`config.mk`:
```
export PLATFORM = ihp-sg13g2
export DESIGN_NAME = if_stage
export DESIGN_NICKNAME = d
export VERILOG_FILES = /design/src/rtl/if_stage.sv
export SDC_FILE = /design/constraint.sdc
export NUM_CORES = 1
export LEC_CHECK = 0
export BUFFER_PORTS_ARGS = -buffer_cell sg13g2_buf_2
export CAP_MARGIN = 25
export CORE_MARGIN = 20
export CORE_UTILIZATION = 53
export DETAILED_ROUTE_END_ITERATION = 10
export GPL_ROUTABILITY_DRIVEN = 0
export GPL_TIMING_DRIVEN = 0
export MAX_ROUTING_LAYER = Metal4
export PLACE_DENSITY = 0.83
export SYNTH_ARGS = -nofsm -noshare
export SYNTH_HDL_FRONTEND = slang
export SYNTH_SLANG_ARGS = --single-unit
```
`constraint.sdc`:
```
create_clock -name clk -period 1.7 [get_ports clk]
set_input_delay 0 -clock clk [delete_from_list [all_inputs] [get_ports clk]]
set_output_delay 0 -clock clk [all_outputs]
set_load 0.03 [all_outputs]
```
`src/rtl/if_stage.sv`:
```
// MIPS32 instruction-fetch stage: owns the PC, drives the ROM address, registers IF/ID,
// and picks the next PC from exception, interrupt, redirect, stall and sequential fetch.
module if_stage #(
    parameter int unsigned   AW        = 32,
    parameter int unsigned   IW        = 32,
    parameter logic [AW-1:0] RESET_VEC = AW'(0),
    parameter logic [AW-1:0] IRQ_VEC   = AW'(32'h8000_0004),
    parameter logic [AW-1:0] EXC_VEC   = AW'(32'h8000_0008),
    parameter int unsigned   CNTW      = 16
) (
    input  logic            clk,
    input  logic            reset,
    output logic [AW-1:0]   imem_addr,
    input  logic [IW-1:0]   imem_rdata,
    input  logic            stall,
    input  logic            redirect,
    input  logic [AW-1:0]   redirect_pc,
    input  logic            irq,
    input  logic            exc,
    input  logic [AW-1:0]   exc_pc,
    output logic [AW-1:0]   pc,
    output logic            id_valid,
    output logic [IW-1:0]   id_instr,
    output logic [AW-1:0]   id_pc,
    output logic [AW-1:0]   id_pcp4,
    output logic [AW-1:0]   epc,
    output logic            irq_take,
    output logic [CNTW-1:0] fetch_cnt
);

    logic [AW-1:0]   pc_plus4;
    logic [AW-1:0]   pc_target;
    logic [AW-1:0]   pc_nxt;
    logic            irq_acc;
    logic            id_valid_nxt;
    logic [IW-1:0]   id_instr_nxt;
    logic [AW-1:0]   id_pc_nxt;
    logic [AW-1:0]   id_pcp4_nxt;
    logic [AW-1:0]   epc_nxt;
    logic [CNTW-1:0] fetch_cnt_nxt;

    // ROM is addressed with the kernel bit stripped
    assign imem_addr = {1'b0, pc[AW-2:0]};

    // Next-state selection, highest priority first
    always_comb begin
        pc_plus4      = pc + AW'(4);
        irq_acc       = irq & ~pc[AW-1] & ~stall & ~exc;
        pc_target     = pc;
        id_valid_nxt  = id_valid;
        id_instr_nxt  = id_instr;
        id_pc_nxt     = id_pc;
        id_pcp4_nxt   = id_pcp4;
        epc_nxt       = epc;
        fetch_cnt_nxt = fetch_cnt;

        if (exc) begin
            pc_target = EXC_VEC;
            epc_nxt   = exc_pc;
        end else if (irq_acc) begin
            pc_target = IRQ_VEC;
            epc_nxt   = redirect ? redirect_pc : pc;
        end else if (redirect) begin
            pc_target = redirect_pc;
        end else if (!stall) begin
            pc_target     = pc_plus4;
            id_instr_nxt  = imem_rdata;
            id_pc_nxt     = pc;
            id_pcp4_nxt   = pc_plus4;
            fetch_cnt_nxt = fetch_cnt + CNTW'(1);
        end

        // Every trap or redirect squashes the IF/ID latch
        id_valid_nxt = id_valid;
        if (exc || irq_acc || redirect) begin
            id_valid_nxt = 1'b0;
            id_instr_nxt = IW'(0);
            id_pc_nxt    = AW'(0);
            id_pcp4_nxt  = AW'(0);
        end else if (!stall) begin
            id_valid_nxt = 1'b1;
        end

        pc_nxt = {pc_target[AW-1:2], 2'b00};
    end

    always_ff @(posedge clk or negedge reset) begin
        if (!reset) begin
            pc        <= RESET_VEC;
            id_valid  <= 1'b0;
            id_instr  <= IW'(0);
            id_pc     <= AW'(0);
            id_pcp4   <= AW'(0);
            epc       <= AW'(0);
            irq_take  <= 1'b0;
            fetch_cnt <= CNTW'(0);
        end else begin
            pc        <= pc_nxt;
            id_valid  <= id_valid_nxt;
            id_instr  <= id_instr_nxt;
            id_pc     <= id_pc_nxt;
            id_pcp4   <= id_pcp4_nxt;
            epc       <= epc_nxt;
            irq_take  <= irq_acc;
            fetch_cnt <= fetch_cnt_nxt;
        end
    end

endmodule

```
`ihp-sg13g2_excerpts/config.mk`:
```
# Some lines of ihp-sg13g2/config.mk
# The design's config.mk overrides what is set with ?=.
export DONT_USE_CELLS += \
sg13g2_lgcp_1 \
sg13g2_sighold \
sg13g2_slgcp_1 \
sg13g2_dfrbp_2
export IO_PLACER_V ?= Metal2
export IO_PLACER_H ?= Metal3
export CORE_MARGIN ?= 17.5
export PLACE_DENSITY ?= 0.65
export MIN_ROUTING_LAYER    ?= Metal2
export MAX_ROUTING_LAYER    ?= Metal5
```
`ihp-sg13g2_excerpts/tech.lef`:
```
# Some lines of ihp-sg13g2/lef/sg13g2_tech.lef
LAYER Metal2
  TYPE ROUTING ;
  DIRECTION VERTICAL ;
  PITCH 0.48 ;
  WIDTH 0.20 ;
END Metal2
LAYER Metal3
  TYPE ROUTING ;
  DIRECTION HORIZONTAL ;
  PITCH 0.42 ;
  WIDTH 0.20 ;
END Metal3
LAYER Metal4
  TYPE ROUTING ;
  DIRECTION VERTICAL ;
  PITCH 0.48 ;
  WIDTH 0.20 ;
END Metal4
LAYER Metal5
  TYPE ROUTING ;
  DIRECTION HORIZONTAL ;
  PITCH 0.42 ;
  WIDTH 0.20 ;
END Metal5
# Some lines of ihp-sg13g2/lef/sg13g2_stdcell.lef
SITE CoreSite
  CLASS CORE ;
  SIZE 0.48 BY 3.78 ;
END CoreSite
```
`ihp-sg13g2_excerpts/setRC.tcl`:
```
# Some lines of ihp-sg13g2/setRC.tcl
# kohm/um and pF/um, for estimates until the routed wires are extracted.
set_layer_rc -layer Metal2 -resistance 2.53519E-03 -capacitance 1.69121E-04
set_layer_rc -layer Metal3 -resistance 1.54329E-03 -capacitance 1.82832E-04
set_layer_rc -layer Metal4 -resistance 6.31424E-04 -capacitance 1.66454E-04
set_layer_rc -layer Metal5 -resistance 6.84051E-04 -capacitance 8.57431E-05
set_wire_rc -signal -resistance 2.07259E-03 -capacitance 1.73072E-04
set_wire_rc -clock -resistance 2.48603E-03 -capacitance 1.44812E-04
```
`ihp-sg13g2_excerpts/cells.lib`:
```
/* Excerpt of the cell library that the flow read, with its values unchanged. Cells: for some kinds
   of gate, the type with the most instances after synthesis of the first run. It also covers part
   of the worst setup path after layout of the first run. Delay tables are given for some arcs of
   that path, cut to the rows and columns near its slews and loads. The other tables are samples,
   cut to their first index points. Everything else is left out. */
/* ihp-sg13g2/lib/sg13g2_stdcell_typ_1p20V_25C.lib */
library (sg13g2_stdcell_typ_1p20V_25C) {
  delay_model : table_lookup;
  capacitive_load_unit (1,pf);
  leakage_power_unit : "1pW";
  time_unit : "1ns";
  voltage_unit : "1V";
  input_threshold_pct_fall : 50;
  input_threshold_pct_rise : 50;
  nom_temperature : 25;
  nom_voltage : 1.2;
  output_threshold_pct_fall : 50;
  output_threshold_pct_rise : 50;
  slew_lower_threshold_pct_fall : 20;
  slew_lower_threshold_pct_rise : 20;
  slew_upper_threshold_pct_fall : 80;
  slew_upper_threshold_pct_rise : 80;
  operating_conditions (sg13g2_stdcell_typ_1p20V_25C) {
    process : 1;
    temperature : 25;
    voltage : 1.2;
  }
  power_lut_template (POWER_7x7ds1) {
    variable_1 : input_transition_time;
    variable_2 : total_output_net_capacitance;
  }
  lu_table_template (TIMING_DELAY_7x7ds1) {
    variable_1 : input_net_transition;
    variable_2 : total_output_net_capacitance;
  }
  power_lut_template (passive_POWER_7x1ds1) {
    variable_1 : input_transition_time;
  }
  cell (sg13g2_a21oi_1) {
    area : 9.072;
    cell_leakage_power : 114.477;
    pin (Y) {
      direction : "output";
      function : "!((A1*A2)+B1)";
      max_capacitance : 0.3;
      timing () {
        related_pin : "A2";
        timing_sense : negative_unate;
        timing_type : combinational;
        cell_fall (TIMING_DELAY_7x7ds1) {
          index_1 ("0.0186, 0.0966, 0.174, 0.3294");
          index_2 ("0.001, 0.0234, 0.039");
          values ( \
            "0.0437264, 0.138243, 0.202253", \
            "0.0725252, 0.175583, 0.240124", \
            "0.0914559, 0.207923, 0.275062", \
            "0.117786, 0.261257, 0.336195" \
          );
        }
      }
      internal_power () {
        related_pin : "B1";
        rise_power (POWER_7x7ds1) {
          index_1 ("0.0186, 0.0966, 0.174");
          index_2 ("0.001, 0.0234, 0.039");
          values ( \
            "0.00220478, 0.00264468, 0.0026041", \
            "0.00214634, 0.00240001, 0.00244723", \
            "0.00229774, 0.00232475, 0.00238325" \
          );
        }
      }
    }
    pin (A1) {
      direction : "input";
      capacitance : 0.00301392;
    }
    pin (A2) {
      direction : "input";
      capacitance : 0.00304949;
    }
    pin (B1) {
      direction : "input";
      capacitance : 0.00287829;
    }
  }
  cell (sg13g2_buf_1) {
    area : 7.2576;
    cell_leakage_power : 110.317;
    pin (X) {
      direction : "output";
      function : "A";
      max_capacitance : 0.3;
    }
    pin (A) {
      direction : "input";
      capacitance : 0.00226339;
    }
  }
  cell (sg13g2_buf_8) {
    area : 23.5872;
    pin (X) {
      direction : "output";
      function : "A";
      max_capacitance : 2.4;
      timing () {
        related_pin : "A";
        timing_sense : positive_unate;
        timing_type : combinational;
        cell_rise (TIMING_DELAY_7x7ds1) {
          index_1 ("0.0186, 0.0966");
          index_2 ("0.001, 0.1872, 0.312");
          values ( \
            "0.0558704, 0.128711, 0.172578", \
            "0.0936785, 0.167695, 0.211413" \
          );
        }
      }
    }
    pin (A) {
      direction : "input";
      capacitance : 0.00856578;
    }
  }
  cell (sg13g2_dfrbpq_1) {
    area : 48.9888;
    cell_leakage_power : 510.516;
    pin (Q) {
      direction : "output";
      function : "IQ";
      max_capacitance : 0.3;
    }
    pin (CLK) {
      direction : "input";
      capacitance : 0.00276968;
      internal_power () {
        rise_power (passive_POWER_7x1ds1) {
          index_1 ("0.0186, 0.0966, 0.174");
          values ( \
            "0.0110468, 0.0106605, 0.0106869" \
          );
        }
      }
    }
    pin (D) {
      direction : "input";
      capacitance : 0.00141962;
    }
    pin (RESET_B) {
      direction : "input";
      capacitance : 0.00508666;
    }
    ff (IQ,IQN) {
      clear : "RESET_B'";
      clocked_on : "CLK";
      next_state : "D";
    }
  }
  cell (sg13g2_nand4_1) {
    area : 10.8864;
    pin (Y) {
      direction : "output";
      function : "!(A*B*C*D)";
      max_capacitance : 0.3;
      timing () {
        related_pin : "D";
        timing_sense : negative_unate;
        timing_type : combinational;
        cell_fall (TIMING_DELAY_7x7ds1) {
          index_1 ("0.0186, 0.0966");
          index_2 ("0.001, 0.0234");
          values ( \
            "0.0829563, 0.26089", \
            "0.108794, 0.289985" \
          );
        }
      }
    }
    pin (A) {
      direction : "input";
      capacitance : 0.00287103;
    }
    pin (B) {
      direction : "input";
      capacitance : 0.00301034;
    }
    pin (C) {
      direction : "input";
      capacitance : 0.00302907;
    }
    pin (D) {
      direction : "input";
      capacitance : 0.00299934;
    }
  }
  cell (sg13g2_nor2_1) {
    area : 7.2576;
    cell_leakage_power : 82.9235;
    pin (Y) {
      direction : "output";
      function : "!(A+B)";
      max_capacitance : 0.3;
    }
    pin (A) {
      direction : "input";
      capacitance : 0.00304068;
    }
    pin (B) {
      direction : "input";
      capacitance : 0.00291906;
    }
  }
  cell (sg13g2_nor4_2) {
    area : 21.7728;
    pin (Y) {
      direction : "output";
      function : "!(A+B+C+D)";
      max_capacitance : 0.6;
      timing () {
        related_pin : "C";
        timing_sense : negative_unate;
        timing_type : combinational;
        cell_rise (TIMING_DELAY_7x7ds1) {
          index_1 ("0.0186, 0.0966");
          index_2 ("0.001, 0.0468, 0.078");
          values ( \
            "0.0914896, 0.366506, 0.550948", \
            "0.115165, 0.392629, 0.577629" \
          );
        }
      }
    }
    pin (A) {
      direction : "input";
      capacitance : 0.00575888;
    }
    pin (B) {
      direction : "input";
      capacitance : 0.00571716;
    }
    pin (C) {
      direction : "input";
      capacitance : 0.00567206;
    }
    pin (D) {
      direction : "input";
      capacitance : 0.00553397;
    }
  }
  cell (sg13g2_o21ai_1) {
    area : 9.072;
    cell_leakage_power : 126.64;
    pin (Y) {
      direction : "output";
      function : "!((A1+A2)*B1)";
      max_capacitance : 0.3;
    }
    pin (A1) {
      direction : "input";
      capacitance : 0.00337155;
    }
    pin (A2) {
      direction : "input";
      capacitance : 0.0033406;
    }
    pin (B1) {
      direction : "input";
      capacitance : 0.00320963;
    }
  }
}
```
Word-level counts from Yosys, hierarchy flattened
Cells that the tools add are included.
Operators by class
  $add $sub $neg: 2
  $mul: 0
  div/mod/pow operators: 0
  magnitude comparators: 0
  equal/unequal tests: 5
  shift operators: 0
  mux-type cells: 24
  bitwise logic cells: 8
  reduce and logical (&&, ||, !) cells: 5
Operator list (count)
  $mux W32: 22
  $add A32 B3 Y32 const B: 1
  $add A16 B1 Y16 const B: 1
  $ne A2 B1 Y1 const B: 4
  $reduce_and A4 Y1: 2
  $not A1 Y1: 5
  $ne A4 B1 Y1 const B: 1
  $and A1 B1 Y1: 3
  $logic_or A1 B1 Y1: 2
  $mux W1: 2
  $reduce_bool A2 Y1: 1
Word-level totals
  bits in registers: 176
  latch bits: 0
  memory bits (writable): 0
  bits in read-only memories: 0
  word-level logic and storage cells: 52
  memories kept: 0

Logic depth before layout (Yosys ltp)
Gate-level depths: netlist of the first run.
  word-level depth: 8
  gate-level depth with buffers: 9

Least setup slack after synthesis of the first run
No wires, ideal clock.
  kind: flip-flop to flip-flop
  start: reg pc[2]
  end: reg id_pcp4[16]
  setup time: 0.128 ns
  data arrival time: 1.266 ns
  required time: 1.572 ns
  setup slack: 0.305 ns
  stages on the path, launching flop included: 10
  period minus slack after synthesis: 1.395 ns
  path through: dfrbpq_1 buf_8 and4_1 buf_8 nand4_1 buf_4 buf_8 nor3_1 xnor2_1 a21oi_1
On the way
  word-level cells in the longest chain between the ends: 6
RTL lines
  from (decl): RTL line 21  | output logic [AW-1:0] pc,
  from (signal assigned): RTL line 98  | pc <= pc_nxt;
  $add A32 B3 Y32: RTL line 47  | pc_plus4 = pc + AW'(4);
  $mux W32: RTL line 65  | end else if (!stall) begin
  $mux W32: RTL line 63  | end else if (redirect) begin
  $mux W32: RTL line 60  | end else if (irq_acc) begin
  $mux W32: RTL line 57  | if (exc) begin
  $mux W32: RTL line 75  | if (exc || irq_acc || redirect) begin
  to (signal assigned): RTL line 102  | id_pcp4 <= id_pcp4_nxt;
  to (decl): RTL line 25  | output logic [AW-1:0] id_pcp4,
Every way passes these cells. The select of a mux whose other input is x is not followed.
A chain may end at the register's enable or synchronous reset.

Final worst setup path of the first run
  start: reg pc[2]
  end: reg id_pcp4[18]
Same word-level chain as after synthesis.

Cells and area after synthesis of the first run, for the excerpt's cell types
Instances and area
  dfrbpq_1: count 172, area 8426.1 um^2
  a21oi_1: count 158, area 1433.4 um^2
  nor2_1: count 111, area 805.6 um^2
  buf_1: count 93, area 675.0 um^2
  o21ai_1: count 90, area 816.5 um^2
  nand4_1: count 14, area 152.4 um^2
  nor4_2: count 9, area 196.0 um^2
  buf_8: count 7, area 165.1 um^2
  types not in the excerpt (24): count 368, area 3690.4 um^2
  all cells: count 1022, area 16360.3 um^2

Cell delays on the worst setup path of the routed design of the first run
Loads are pin plus wire capacitance. Wire resistance can move a delay away from a plain table lookup.
Launch
  kind: flip-flop to flip-flop
  clock arrival at the launching flip-flop: 0.3742 ns
Arcs
  dfrbpq_2: timing arc CLK->Q, edge in and out rise->rise, wire delay to the input 0.0000 ns, slew at the input 0.0304 ns, fanout 3, load capacitance 0.0240 pF, arc delay 0.2091 ns, arrival at the output 0.5833 ns
  buf_8: timing arc A->X, edge in and out rise->rise, wire delay to the input 0.0002 ns, slew at the input 0.0604 ns, fanout 3, load capacitance 0.0244 pF, arc delay 0.0852 ns, arrival at the output 0.6686 ns
  buf_2: timing arc A->X, edge in and out rise->rise, wire delay to the input 0.0005 ns, slew at the input 0.0270 ns, fanout 8, load capacitance 0.0410 pF, arc delay 0.1210 ns, arrival at the output 0.7902 ns
  and4_1: timing arc D->X, edge in and out rise->rise, wire delay to the input 0.0008 ns, slew at the input 0.0922 ns, fanout 1, load capacitance 0.0094 pF, arc delay 0.1974 ns, arrival at the output 0.9884 ns
  buf_8: timing arc A->X, edge in and out rise->rise, wire delay to the input 0.0001 ns, slew at the input 0.0615 ns, fanout 8, load capacitance 0.0370 pF, arc delay 0.0907 ns, arrival at the output 1.0792 ns
  nand4_1: timing arc D->Y, edge in and out rise->fall, wire delay to the input 0.0005 ns, slew at the input 0.0325 ns, fanout 1, load capacitance 0.0056 pF, arc delay 0.1239 ns, arrival at the output 1.2036 ns
  buf_4: timing arc A->X, edge in and out fall->fall, wire delay to the input 0.0001 ns, slew at the input 0.1058 ns, fanout 2, load capacitance 0.0160 pF, arc delay 0.1133 ns, arrival at the output 1.3170 ns
  buf_4: timing arc A->X, edge in and out fall->fall, wire delay to the input 0.0002 ns, slew at the input 0.0295 ns, fanout 7, load capacitance 0.0617 pF, arc delay 0.1080 ns, arrival at the output 1.4252 ns
  nor4_2: timing arc C->Y, edge in and out fall->rise, wire delay to the input 0.0018 ns, slew at the input 0.0616 ns, fanout 3, load capacitance 0.0204 pF, arc delay 0.2214 ns, arrival at the output 1.6484 ns
  xnor2_1: timing arc B->Y, edge in and out rise->rise, wire delay to the input 0.0002 ns, slew at the input 0.2313 ns, fanout 1, load capacitance 0.0058 pF, arc delay 0.1479 ns, arrival at the output 1.7964 ns
  a21oi_1: timing arc A2->Y, edge in and out rise->fall, wire delay to the input 0.0001 ns, slew at the input 0.1083 ns, fanout 1, load capacitance 0.0020 pF, arc delay 0.0801 ns, arrival at the output 1.8766 ns
At the end point
  data arrival time: 1.8766 ns
  required time: 1.9442 ns
  setup slack: 0.0676 ns

==> results_dict.tcl, run 1 <==
set metrics [dict create \
    ys_seq_area_share_pct 51.5 \
    critPathSlowestCell "nor4_2" \
    clockBufferDepth 3 \
    clk_pin_slew_ps 30 \
    grt_pass1_wl_mm 79.1 \
    worstPathRequired_ps 1940 \
    synthCells 1022 \
    crit_fanout 8 \
    synth-main-ff-cell "dfrbpq_1" \
    viasPerCell 6.34 \
    finClkSkew_ps 7.80 \
    crit_chain "buf_8 > buf_2 > and4_1 > buf_8 > nand4_1 > buf_4 > buf_4 > nor4_2 > xnor2_1 > a21oi_1" \
    failed_checks "max-fanout violations" \
    mostFrequentLayoutCells "328 x buf_2, 182 x buf_1, 171 x dfrbpq_1" \
    synthTopCellsByArea "dfrbpq_1 52%, a21oi_1 8.8%, o21ai_1 5.0%" \
    whs_ps 65.2 \
    grt_max_degree 17 \
    drive_gt1_share_pct 26.7 \
    rows 45 \
    layout_min_cycle_time_ps 1630 \
    outcome "finished, violations left" \
    clk_latency_ps 380 \
    die_y_um 216 \
    p_comb_share_pct 13.0 \
    n_tap_cell 0 \
    max_stage_delay_ps 220 \
    drc 0 \
    crit_family "simple AND/OR/NAND/NOR gates" \
    cts.sinks 172 \
    dpl_cell_area_mm2 0.0198 \
    crit_type "reg -> reg" \
    fmax_mhz 613 \
    start_kind "register" \
    drv_fanout 1 \
    grt_pass1_vias 9876 \
    ant_nets 0 \
    finalMaxSlewViolations 0 \
    grt-ovfl-total 0 \
    die_area_mm2 0.0465 \
    syn2layout_area_growth_pct 42.0 \
    stdcell_count 1595 \
    cts_inserted_buffers 49 \
    yosys.area.top_type "dfrbpq_1" \
    routed_wl_mm 54.9 \
    ys.warnings.count 1 \
    hold_path.class "in -> reg" \
    swShare_pct 20.8 \
    maxCapViolCount 0 \
    worst_slack_ps 67.6 \
    hpwl_mm 39.2 \
    utilization_pct 77.9 \
    synth_top_area_share_pct 51.5 \
    grt_usage_pct 21.3 \
    dp.cells 1425 \
    fin_area_mm2 0.0232 \
    period_share_pct 96.0 \
    leakagePower_nw 618 \
    core_mm2 0.0298 \
    layout_commonest_cell "buf_2" \
    ys_ff_latch 172 \
    rsz0062_at_grt "yes" \
    start_util_pct 54.9 \
    layout.nets 1687 \
    drt_iter0_markers 896 \
    cts_tree "built" \
    worstMarginPinSlew_ps 342 \
    p_clk_share_pct 36.3 \
    synth.distinct_cells 32 \
    synth_area_per_cell_um2 16.0 \
    diodes 0 \
    power_density_mw_per_mm2 498 \
    dr_total_vias 10100 \
    maxSlewHeadroom_pct 86.3 \
    crit_buf_inv 5 \
    wl_per_cell_um 34.4 \
    place_ws_ps -127 \
    clock-root-buffer "buf_8" \
    io_buffer_count 299 \
    ir_worst_vdd_uv 7480 \
    die_w_um 216 \
    p_int_mw 9.16 \
    power.net_switching_mw 2.41 \
    dr.pass1.iters 5 \
    synth_area_mm2 0.0164 \
    antenna_found_initial 0 \
    critPathCaptureType "register" \
    final_hold_viol_count 0 \
    p_seq_share_pct 50.7 \
    ioPinCount 312 \
    setup_viol 0 \
    htreeDepth 5 \
    arrival_ps 1880 \
]
[final cells by class]
class	instances	area [um^2]
flip-flops and latches	172	8430
multi-input cells	698	6630
fillers	1193	6570
repair buffers	504	5190
clock buffers	49	1500
plain buffers	137	1260
inverters	14	78.0
clock inverters	12	65.3
tie cells	9	65.3
[Yosys cell counts, types with 2 or more instances]
| master | number |
|---|---|
| nand3b_1 | 3 |
| buf_1 | 93 |
| nand4_1 | 14 |
| nor4_2 | 9 |
| nor4_1 | 2 |
| nor3_2 | 6 |
| nand3_1 | 29 |
| inv_1 | 13 |
| and4_1 | 7 |
| dfrbpq_1 | 172 |
| nor2_1 | 111 |
| buf_8 | 7 |
| nand2b_1 | 5 |
| nor2b_1 | 18 |
| and3_1 | 3 |
| and2_1 | 71 |
| buf_4 | 15 |
| nand2_1 | 89 |
| xnor2_1 | 46 |
| a21oi_1 | 158 |
| a21o_1 | 5 |
| nor3_1 | 9 |
| o21ai_1 | 90 |
| a22oi_1 | 3 |
| buf_2 | 22 |
| xor2_1 | 16 |
[final timing paths]
check | end | startpoint | cells after the start | slack, ps
setup / recovery | id_pcp4[18] | pc[2] | 10 | 70
hold / removal | fetch_cnt[3] | irq | 5 | 70
setup reg to reg | id_pcp4[18] | pc[2] | 10 | 70
hold reg to reg | fetch_cnt[14] | fetch_cnt[14] | 1 | 290
max in group asynchronous | epc[30] | reset | 6 | 700
min in group asynchronous | id_pc[5] | reset | 3 | 170
[worst min-delay path: stages]
cell and delay, ps:
buf_2 60, nand2b_2 90, and2_1 130, nand2_1 50, xnor2_1 60
[flip-flops by register name (all words and copies together), names as in the netlist]
signal and flops:
id_pcp4 30, fetch_cnt 16, id_pc 30, irq_take 1
id_valid 1, pc 30, epc 32, id_instr 32
[metrics by stage]
stage	setup TNS [ps]	power, mW
6_report	0	11.6
2_1_floorplan	0	6.59
3_5_place_dp	-2130	7.18
5_1_grt	-29.5	11.9
4_1_cts	0	11.5
3_3_place_gp	-98270	7.11
[metal layers]
layer	routed length [um]	vias up	part of all wire, %	track usage, %
Metal5	0	-	0	-
Metal4	4100	0	7.5	1.30
Metal3	23400	600	43	22.7
Metal2	27400	4877	50	39.5
Metal1	-	4640	-	-
[power groups by stage]
stage,sequential (mW),combinational (mW),clock (mW)
2_1_floorplan,6.09,0.496,0
3_3_place_gp,5.92,1.19,0
3_5_place_dp,5.90,1.27,0
4_1_cts,5.86,1.44,4.16
5_1_grt,5.88,1.59,4.39
6_report,5.87,1.50,4.21
[cells by family after synthesis]
group	after synthesis	share of synthesized area [%]
AND/OR/NAND/NOR	379	20.4
XOR/XNOR	62	5.50
AO/OA/AOI/OAI	257	14.4
flip-flops	172	51.5
other	1	0.0444
buffers and inverters	151	8.16
[timing repair]
item | in CTS | in global routing
setup buffers | 0 | 3
endpoints found under the setup margin | 13 | 29
endpoints found under the hold margin | 95 | 0
pin swaps | 0 | 2
hold buffers | 106 | 0
resized for setup | 5 | 14
(Power assumes the default switching activity.)
==> run 2, diff against run 1 <==
CORE_UTILIZATION = 40   (was 53)
PLACE_DENSITY = 0.65   (was 0.83)
==> run 2 against run 1 <==
  * The run still ends with max-fanout violations unresolved
  * Hold slack got worse by 55 ps
  * Sequential share of layout area is 0.22 points higher
  * Worst setup slack better by 8.7 ps
  * Wire length shrank 6.4%
  * Count of clock-buffer cells in the layout did not move
  * Via count is 9.3% lower
  * Design area decreased by 0.60%
  * Critical path type unchanged
==> results_dict.tcl, run 2 (synthesized netlist as in run 1, its figures left out) <==
set metrics [dict create \
    dp.cells 1423 \
    drive_gt1_share_pct 26.5 \
    grt_max_degree 17 \
    ant_nets 0 \
    maxCapViolCount 0 \
    outcome "finished, violations left" \
    grt_pass1_vias 9673 \
    start_util_pct 41.2 \
    cts.sinks 172 \
    drt_iter0_markers 435 \
    io_buffer_count 299 \
    final_hold_viol_count 0 \
    worstMarginPinSlew_ps 325 \
    dr_total_vias 9180 \
    fmax_mhz 616 \
    syn2layout_area_growth_pct 41.1 \
    finalMaxSlewViolations 0 \
    grt-ovfl-total 0 \
    hpwl_mm 41.2 \
    mostFrequentLayoutCells "325 x buf_2, 184 x buf_1, 171 x dfrbpq_1" \
    drc 0 \
    die_w_um 242 \
    crit_type "reg -> reg" \
    power_density_mw_per_mm2 498 \
    maxSlewHeadroom_pct 87.1 \
    dr.pass1.iters 4 \
    start_kind "register" \
    clk_latency_ps 380 \
    antenna_found_initial 0 \
    drv_fanout 1 \
    failed_checks "max-fanout violations" \
    worstPathRequired_ps 1950 \
    die_area_mm2 0.0587 \
    diodes 0 \
    stdcell_count 1587 \
    period_share_pct 95.5 \
    grt_usage_pct 15.8 \
    setup_viol 0 \
    layout.nets 1679 \
    leakagePower_nw 1210 \
    rows 52 \
    layout_commonest_cell "buf_2" \
    routed_wl_mm 51.4 \
    core_mm2 0.0397 \
    whs_ps 9.86 \
    n_tap_cell 0 \
    ir_worst_vdd_uv 9730 \
    viasPerCell 5.78 \
    layout_min_cycle_time_ps 1620 \
    reg_top3 "epc x32, id_instr x32" \
    cts_inserted_buffers 49 \
    wl_per_cell_um 32.4 \
    total_power_mw 11.5 \
    critPathCaptureType "register" \
    hold_path.class "in -> reg" \
    arrival_ps 1870 \
    die_y_um 242 \
    ioPinCount 312 \
    rsz0062_at_grt "no" \
    clk_pin_slew_ps 30 \
    clockBufferDepth 3 \
    finClkSkew_ps 7.12 \
    grt_pass1_wl_mm 74.5 \
    crit_fanout 8 \
    htreeDepth 5 \
    clock-root-buffer "buf_8" \
    cts_tree "built" \
]
-- run 2: cell count changes in the layout (fill, tap and decap cells not counted) --
| cell | delta |
|---|---|
| nor2b_1 | +1 |
| nor2_2 | -1 |
| buf_1 | +2 |
| nand2b_2 | -1 |
| nor2b_2 | -1 |
| buf_2 | -3 |
| dlygate4sd3_1 | -7 |
| nand2b_1 | +1 |
| nor2_1 | +1 |
-- run 2: critical path, cell delays in order, from the launching register on --
cell and delay (ps):
dfrbpq_2 210, buf_8 90, buf_4 110, and4_1 160, buf_8 90, nand4_1 120
buf_4 110, buf_4 100, nor4_2 220, buf_1 130, o21ai_1 60, a22oi_1 90
-- run 2: worst paths after layout --
check | from | endpoint | slack, ps | cells after the start
setup / recovery | pc[2] | pc[18] | 80 | 11
hold / removal | stall | pc[4] | 10 | 5
setup reg to reg | pc[2] | pc[18] | 80 | 11
hold reg to reg | fetch_cnt[15] | fetch_cnt[15] | 270 | 1
max in group asynchronous | reset | id_instr[3] | 780 | 6
min in group asynchronous | reset | id_pc[8] | 180 | 3
-- run 2: metal layers --
layer / global-route usage, % / wire [um]
Metal4: 0.550 / 1810
Metal5: - / 0
Metal3: 18.4 / 23600
Metal2: 27.5 / 26000
-- run 2: per-stage QoR --
step | instance area (um^2) | setup TNS (ps) | util (%) | worst slack (ps)
4_1_cts | 23000 | 0 | 58.0 | 4.47
3_5_place_dp | 19800 | -2650 | 49.9 | -162
5_1_grt | 23100 | 0 | 58.1 | 24.8
3_3_place_gp | 19100 | -118500 | 48.2 | -768
2_1_floorplan | 16400 | 0 | - | 305
6_report | 23100 | 0 | 58.1 | 76.3
-- run 2: timing repair --
item	in CTS	in global routing
setup endpoints to repair	13	26
hold endpoints to repair	97	0
pin swaps	0	4
gates resized for setup	4	9
gates cloned	0	0
setup buffers	1	2
hold buffers	99	0
-- run 2: final cells by class --
type | instances | area, um^2
fill | 2133 | 16600
sequential | 172 | 8430
multi-input combinational | 698 | 6620
timing repair buffer | 496 | 5070
clock buffer | 49 | 1500
buffer | 137 | 1260
inverter | 14 | 78.0
clock inverter | 12 | 65.3
tie | 9 | 65.3
-- run 2: power breakdown --
part	switching (mW)	total, mW	internal (mW)
sequential	0.116	5.86	5.75
clock	1.38	4.20	2.81
combinational	0.858	1.45	0.587
==> run 3, diff against run 2 <==
SETUP_SLACK_MARGIN = 0.4   (was default)
==> run 3 against run 2 <==
  * The flow still finishes with violations (max-fanout violations)
  * Maximum frequency rose by 16%
  * Die area did not move
  * Clock skew fell by 1.0 ps
  * Design area rose by 4.4%
  * Highest routed layer unchanged
==> results_dict.tcl, run 3 (synthesized netlist as in run 1, its figures left out) <==
set metrics [dict create \
    diodes 0 \
    mostFrequentLayoutCells "337 x buf_2, 205 x buf_1, 155 x a21oi_1" \
    dr_total_vias 9469 \
    cts.sinks 172 \
    power_density_mw_per_mm2 481 \
    cts_inserted_buffers 49 \
    ff2ff_path_depth 10 \
    clk_pin_slew_ps 30 \
    viasPerCell 5.76 \
    whs_ps 24.1 \
    max_stage_delay_ps 190 \
    worstPathRequired_ps 1940 \
    die_w_um 242 \
    drc 0 \
    reg_top3 "epc x32, id_instr x32" \
    worst_slack_ps 300 \
    ir_worst_vdd_uv 38400 \
    leakagePower_nw 1170 \
    grt-ovfl-total 0 \
    rsz0062_at_grt "yes" \
    cp-endpoint "id_pcp4[17]" \
    setup_viol 0 \
    dr.pass1.iters 4 \
    start_util_pct 41.2 \
    cp_common_cell "buf_8" \
    critPathSlowestCell "dfrbpq_2" \
    maxCapViolCount 0 \
    rows 52 \
    wl_per_cell_um 32.5 \
    finClkSkew_ps 6.11 \
    htreeDepth 5 \
    crit_buf_inv 5 \
    r2r_start "pc[2]" \
    hpwl_mm 41.3 \
    crit_fanout 6 \
    hold_path.class "in -> reg" \
    routed_wl_mm 53.4 \
    critPathCaptureType "register" \
    ioPinCount 312 \
    clock-root-buffer "buf_8" \
    arrival_ps 1640 \
    fmax_mhz 714 \
    layout_min_cycle_time_ps 1400 \
    crit_chain "buf_8 > and4_1 > buf_8 > nand4_1 > buf_4 > buf_8 > buf_8 > nor4_2 > xnor2_1 > a21oi_1" \
    layout.nets 1735 \
    r2r_end "id_pcp4[17]" \
    critPathLaunch "pc[2]" \
    grt_pass1_vias 9859 \
    grt_usage_pct 16.1 \
    maxSlewHeadroom_pct 86.1 \
    io_buffer_count 299 \
    period_share_pct 82.4 \
    final_hold_viol_count 0 \
    die_area_mm2 0.0587 \
    clk_latency_ps 370 \
    finalMaxSlewViolations 0 \
    crit_cells 10 \
    crit_family "buffers and inverters" \
    drt_iter0_markers 665 \
    grt_max_degree 17 \
    syn2layout_area_growth_pct 47.3 \
    die_y_um 242 \
    worstMarginPinSlew_ps 349 \
    start_kind "register" \
    grt_pass1_wl_mm 76.1 \
    cts_tree "built" \
    ant_nets 0 \
    crit_type "reg -> reg" \
    drv_fanout 1 \
    failed_checks "max-fanout violations" \
    r2r_slack_ps 300 \
    place_ws_ps -140 \
    drive_gt1_share_pct 29.9 \
    outcome "finished, violations left" \
    n_tap_cell 0 \
    antenna_found_initial 0 \
    clockBufferDepth 3 \
    core_mm2 0.0397 \
    layout_commonest_cell "buf_2" \
]
-- run 3: tightest hold or removal path: stages --
cell and delay, ps:
buf_2 60, nand2b_2 70, and2_1 110, nand2_1 50
xnor2_1 50
-- run 3: area by class of cell --
| cell class | instances | area (um^2) |
|---|---|---|
| clock inverter | 12 | 65.3 |
| multi-input combinational | 698 | 6710 |
| buffer | 137 | 1470 |
| tie | 9 | 65.3 |
| inverter | 14 | 79.8 |
| fill | 2096 | 15600 |
| sequential | 172 | 8460 |
| timing repair buffer | 552 | 5730 |
| clock buffer | 50 | 1510 |
-- run 3: timing repair --
item | CTS | global route
hold buffers | 99 | 0
pin swaps | 30 | 35
setup buffers | 29 | 31
hold endpoints to repair | 95 | 0
setup endpoints to repair | 98 | 107
gates cloned | 0 | 0
gates resized for setup | 57 | 48
-- run 3: metal layers --
metal / up-vias / GRT usage (%) / wire [um]
Metal4: 0 / 0.431 / 2060
Metal2: 4460 / 28.5 / 27300
Metal3: 267 / 18.6 / 24100
Metal1: 4742 / - / -
Metal5: - / - / 0
-- run 3: through the flow --
| step | instance area [um^2] | TNS (ps) | power, mW | instances | util [%] |
|---|---|---|---|---|---|
| after detailed placement | 19900 | -1730 | 7.20 | 1423 | 50.0 |
| after global placement | 19200 | -115990 | 7.16 | 1329 | 48.3 |
| after CTS | 23600 | 0 | 11.6 | 1613 | 59.4 |
| after floorplan | 16500 | 0 | 6.60 | 1030 | - |
| final | 24100 | 0 | 11.6 | 1644 | 60.7 |
| after global routing | 24100 | 0 | 11.9 | 1644 | 60.7 |
-- run 3: how the worst min path moves through the flow --
stage	start	endpoint	slack [ps]	depth (start not counted)
after floorplan	reset	epc[0]	100	0
after global placement	exc_pc[6]	epc[6]	170	3
after detailed placement	exc_pc[2]	epc[2]	170	3
after CTS	redirect	fetch_cnt[3]	20	5
after global routing	irq	fetch_cnt[3]	20	5
final	irq	fetch_cnt[3]	20	5
-- run 3: where the power goes --
part	switching, mW	internal, mW
Sequential	0.117	5.76
Combinational	0.881	0.639
Clock	1.39	2.82
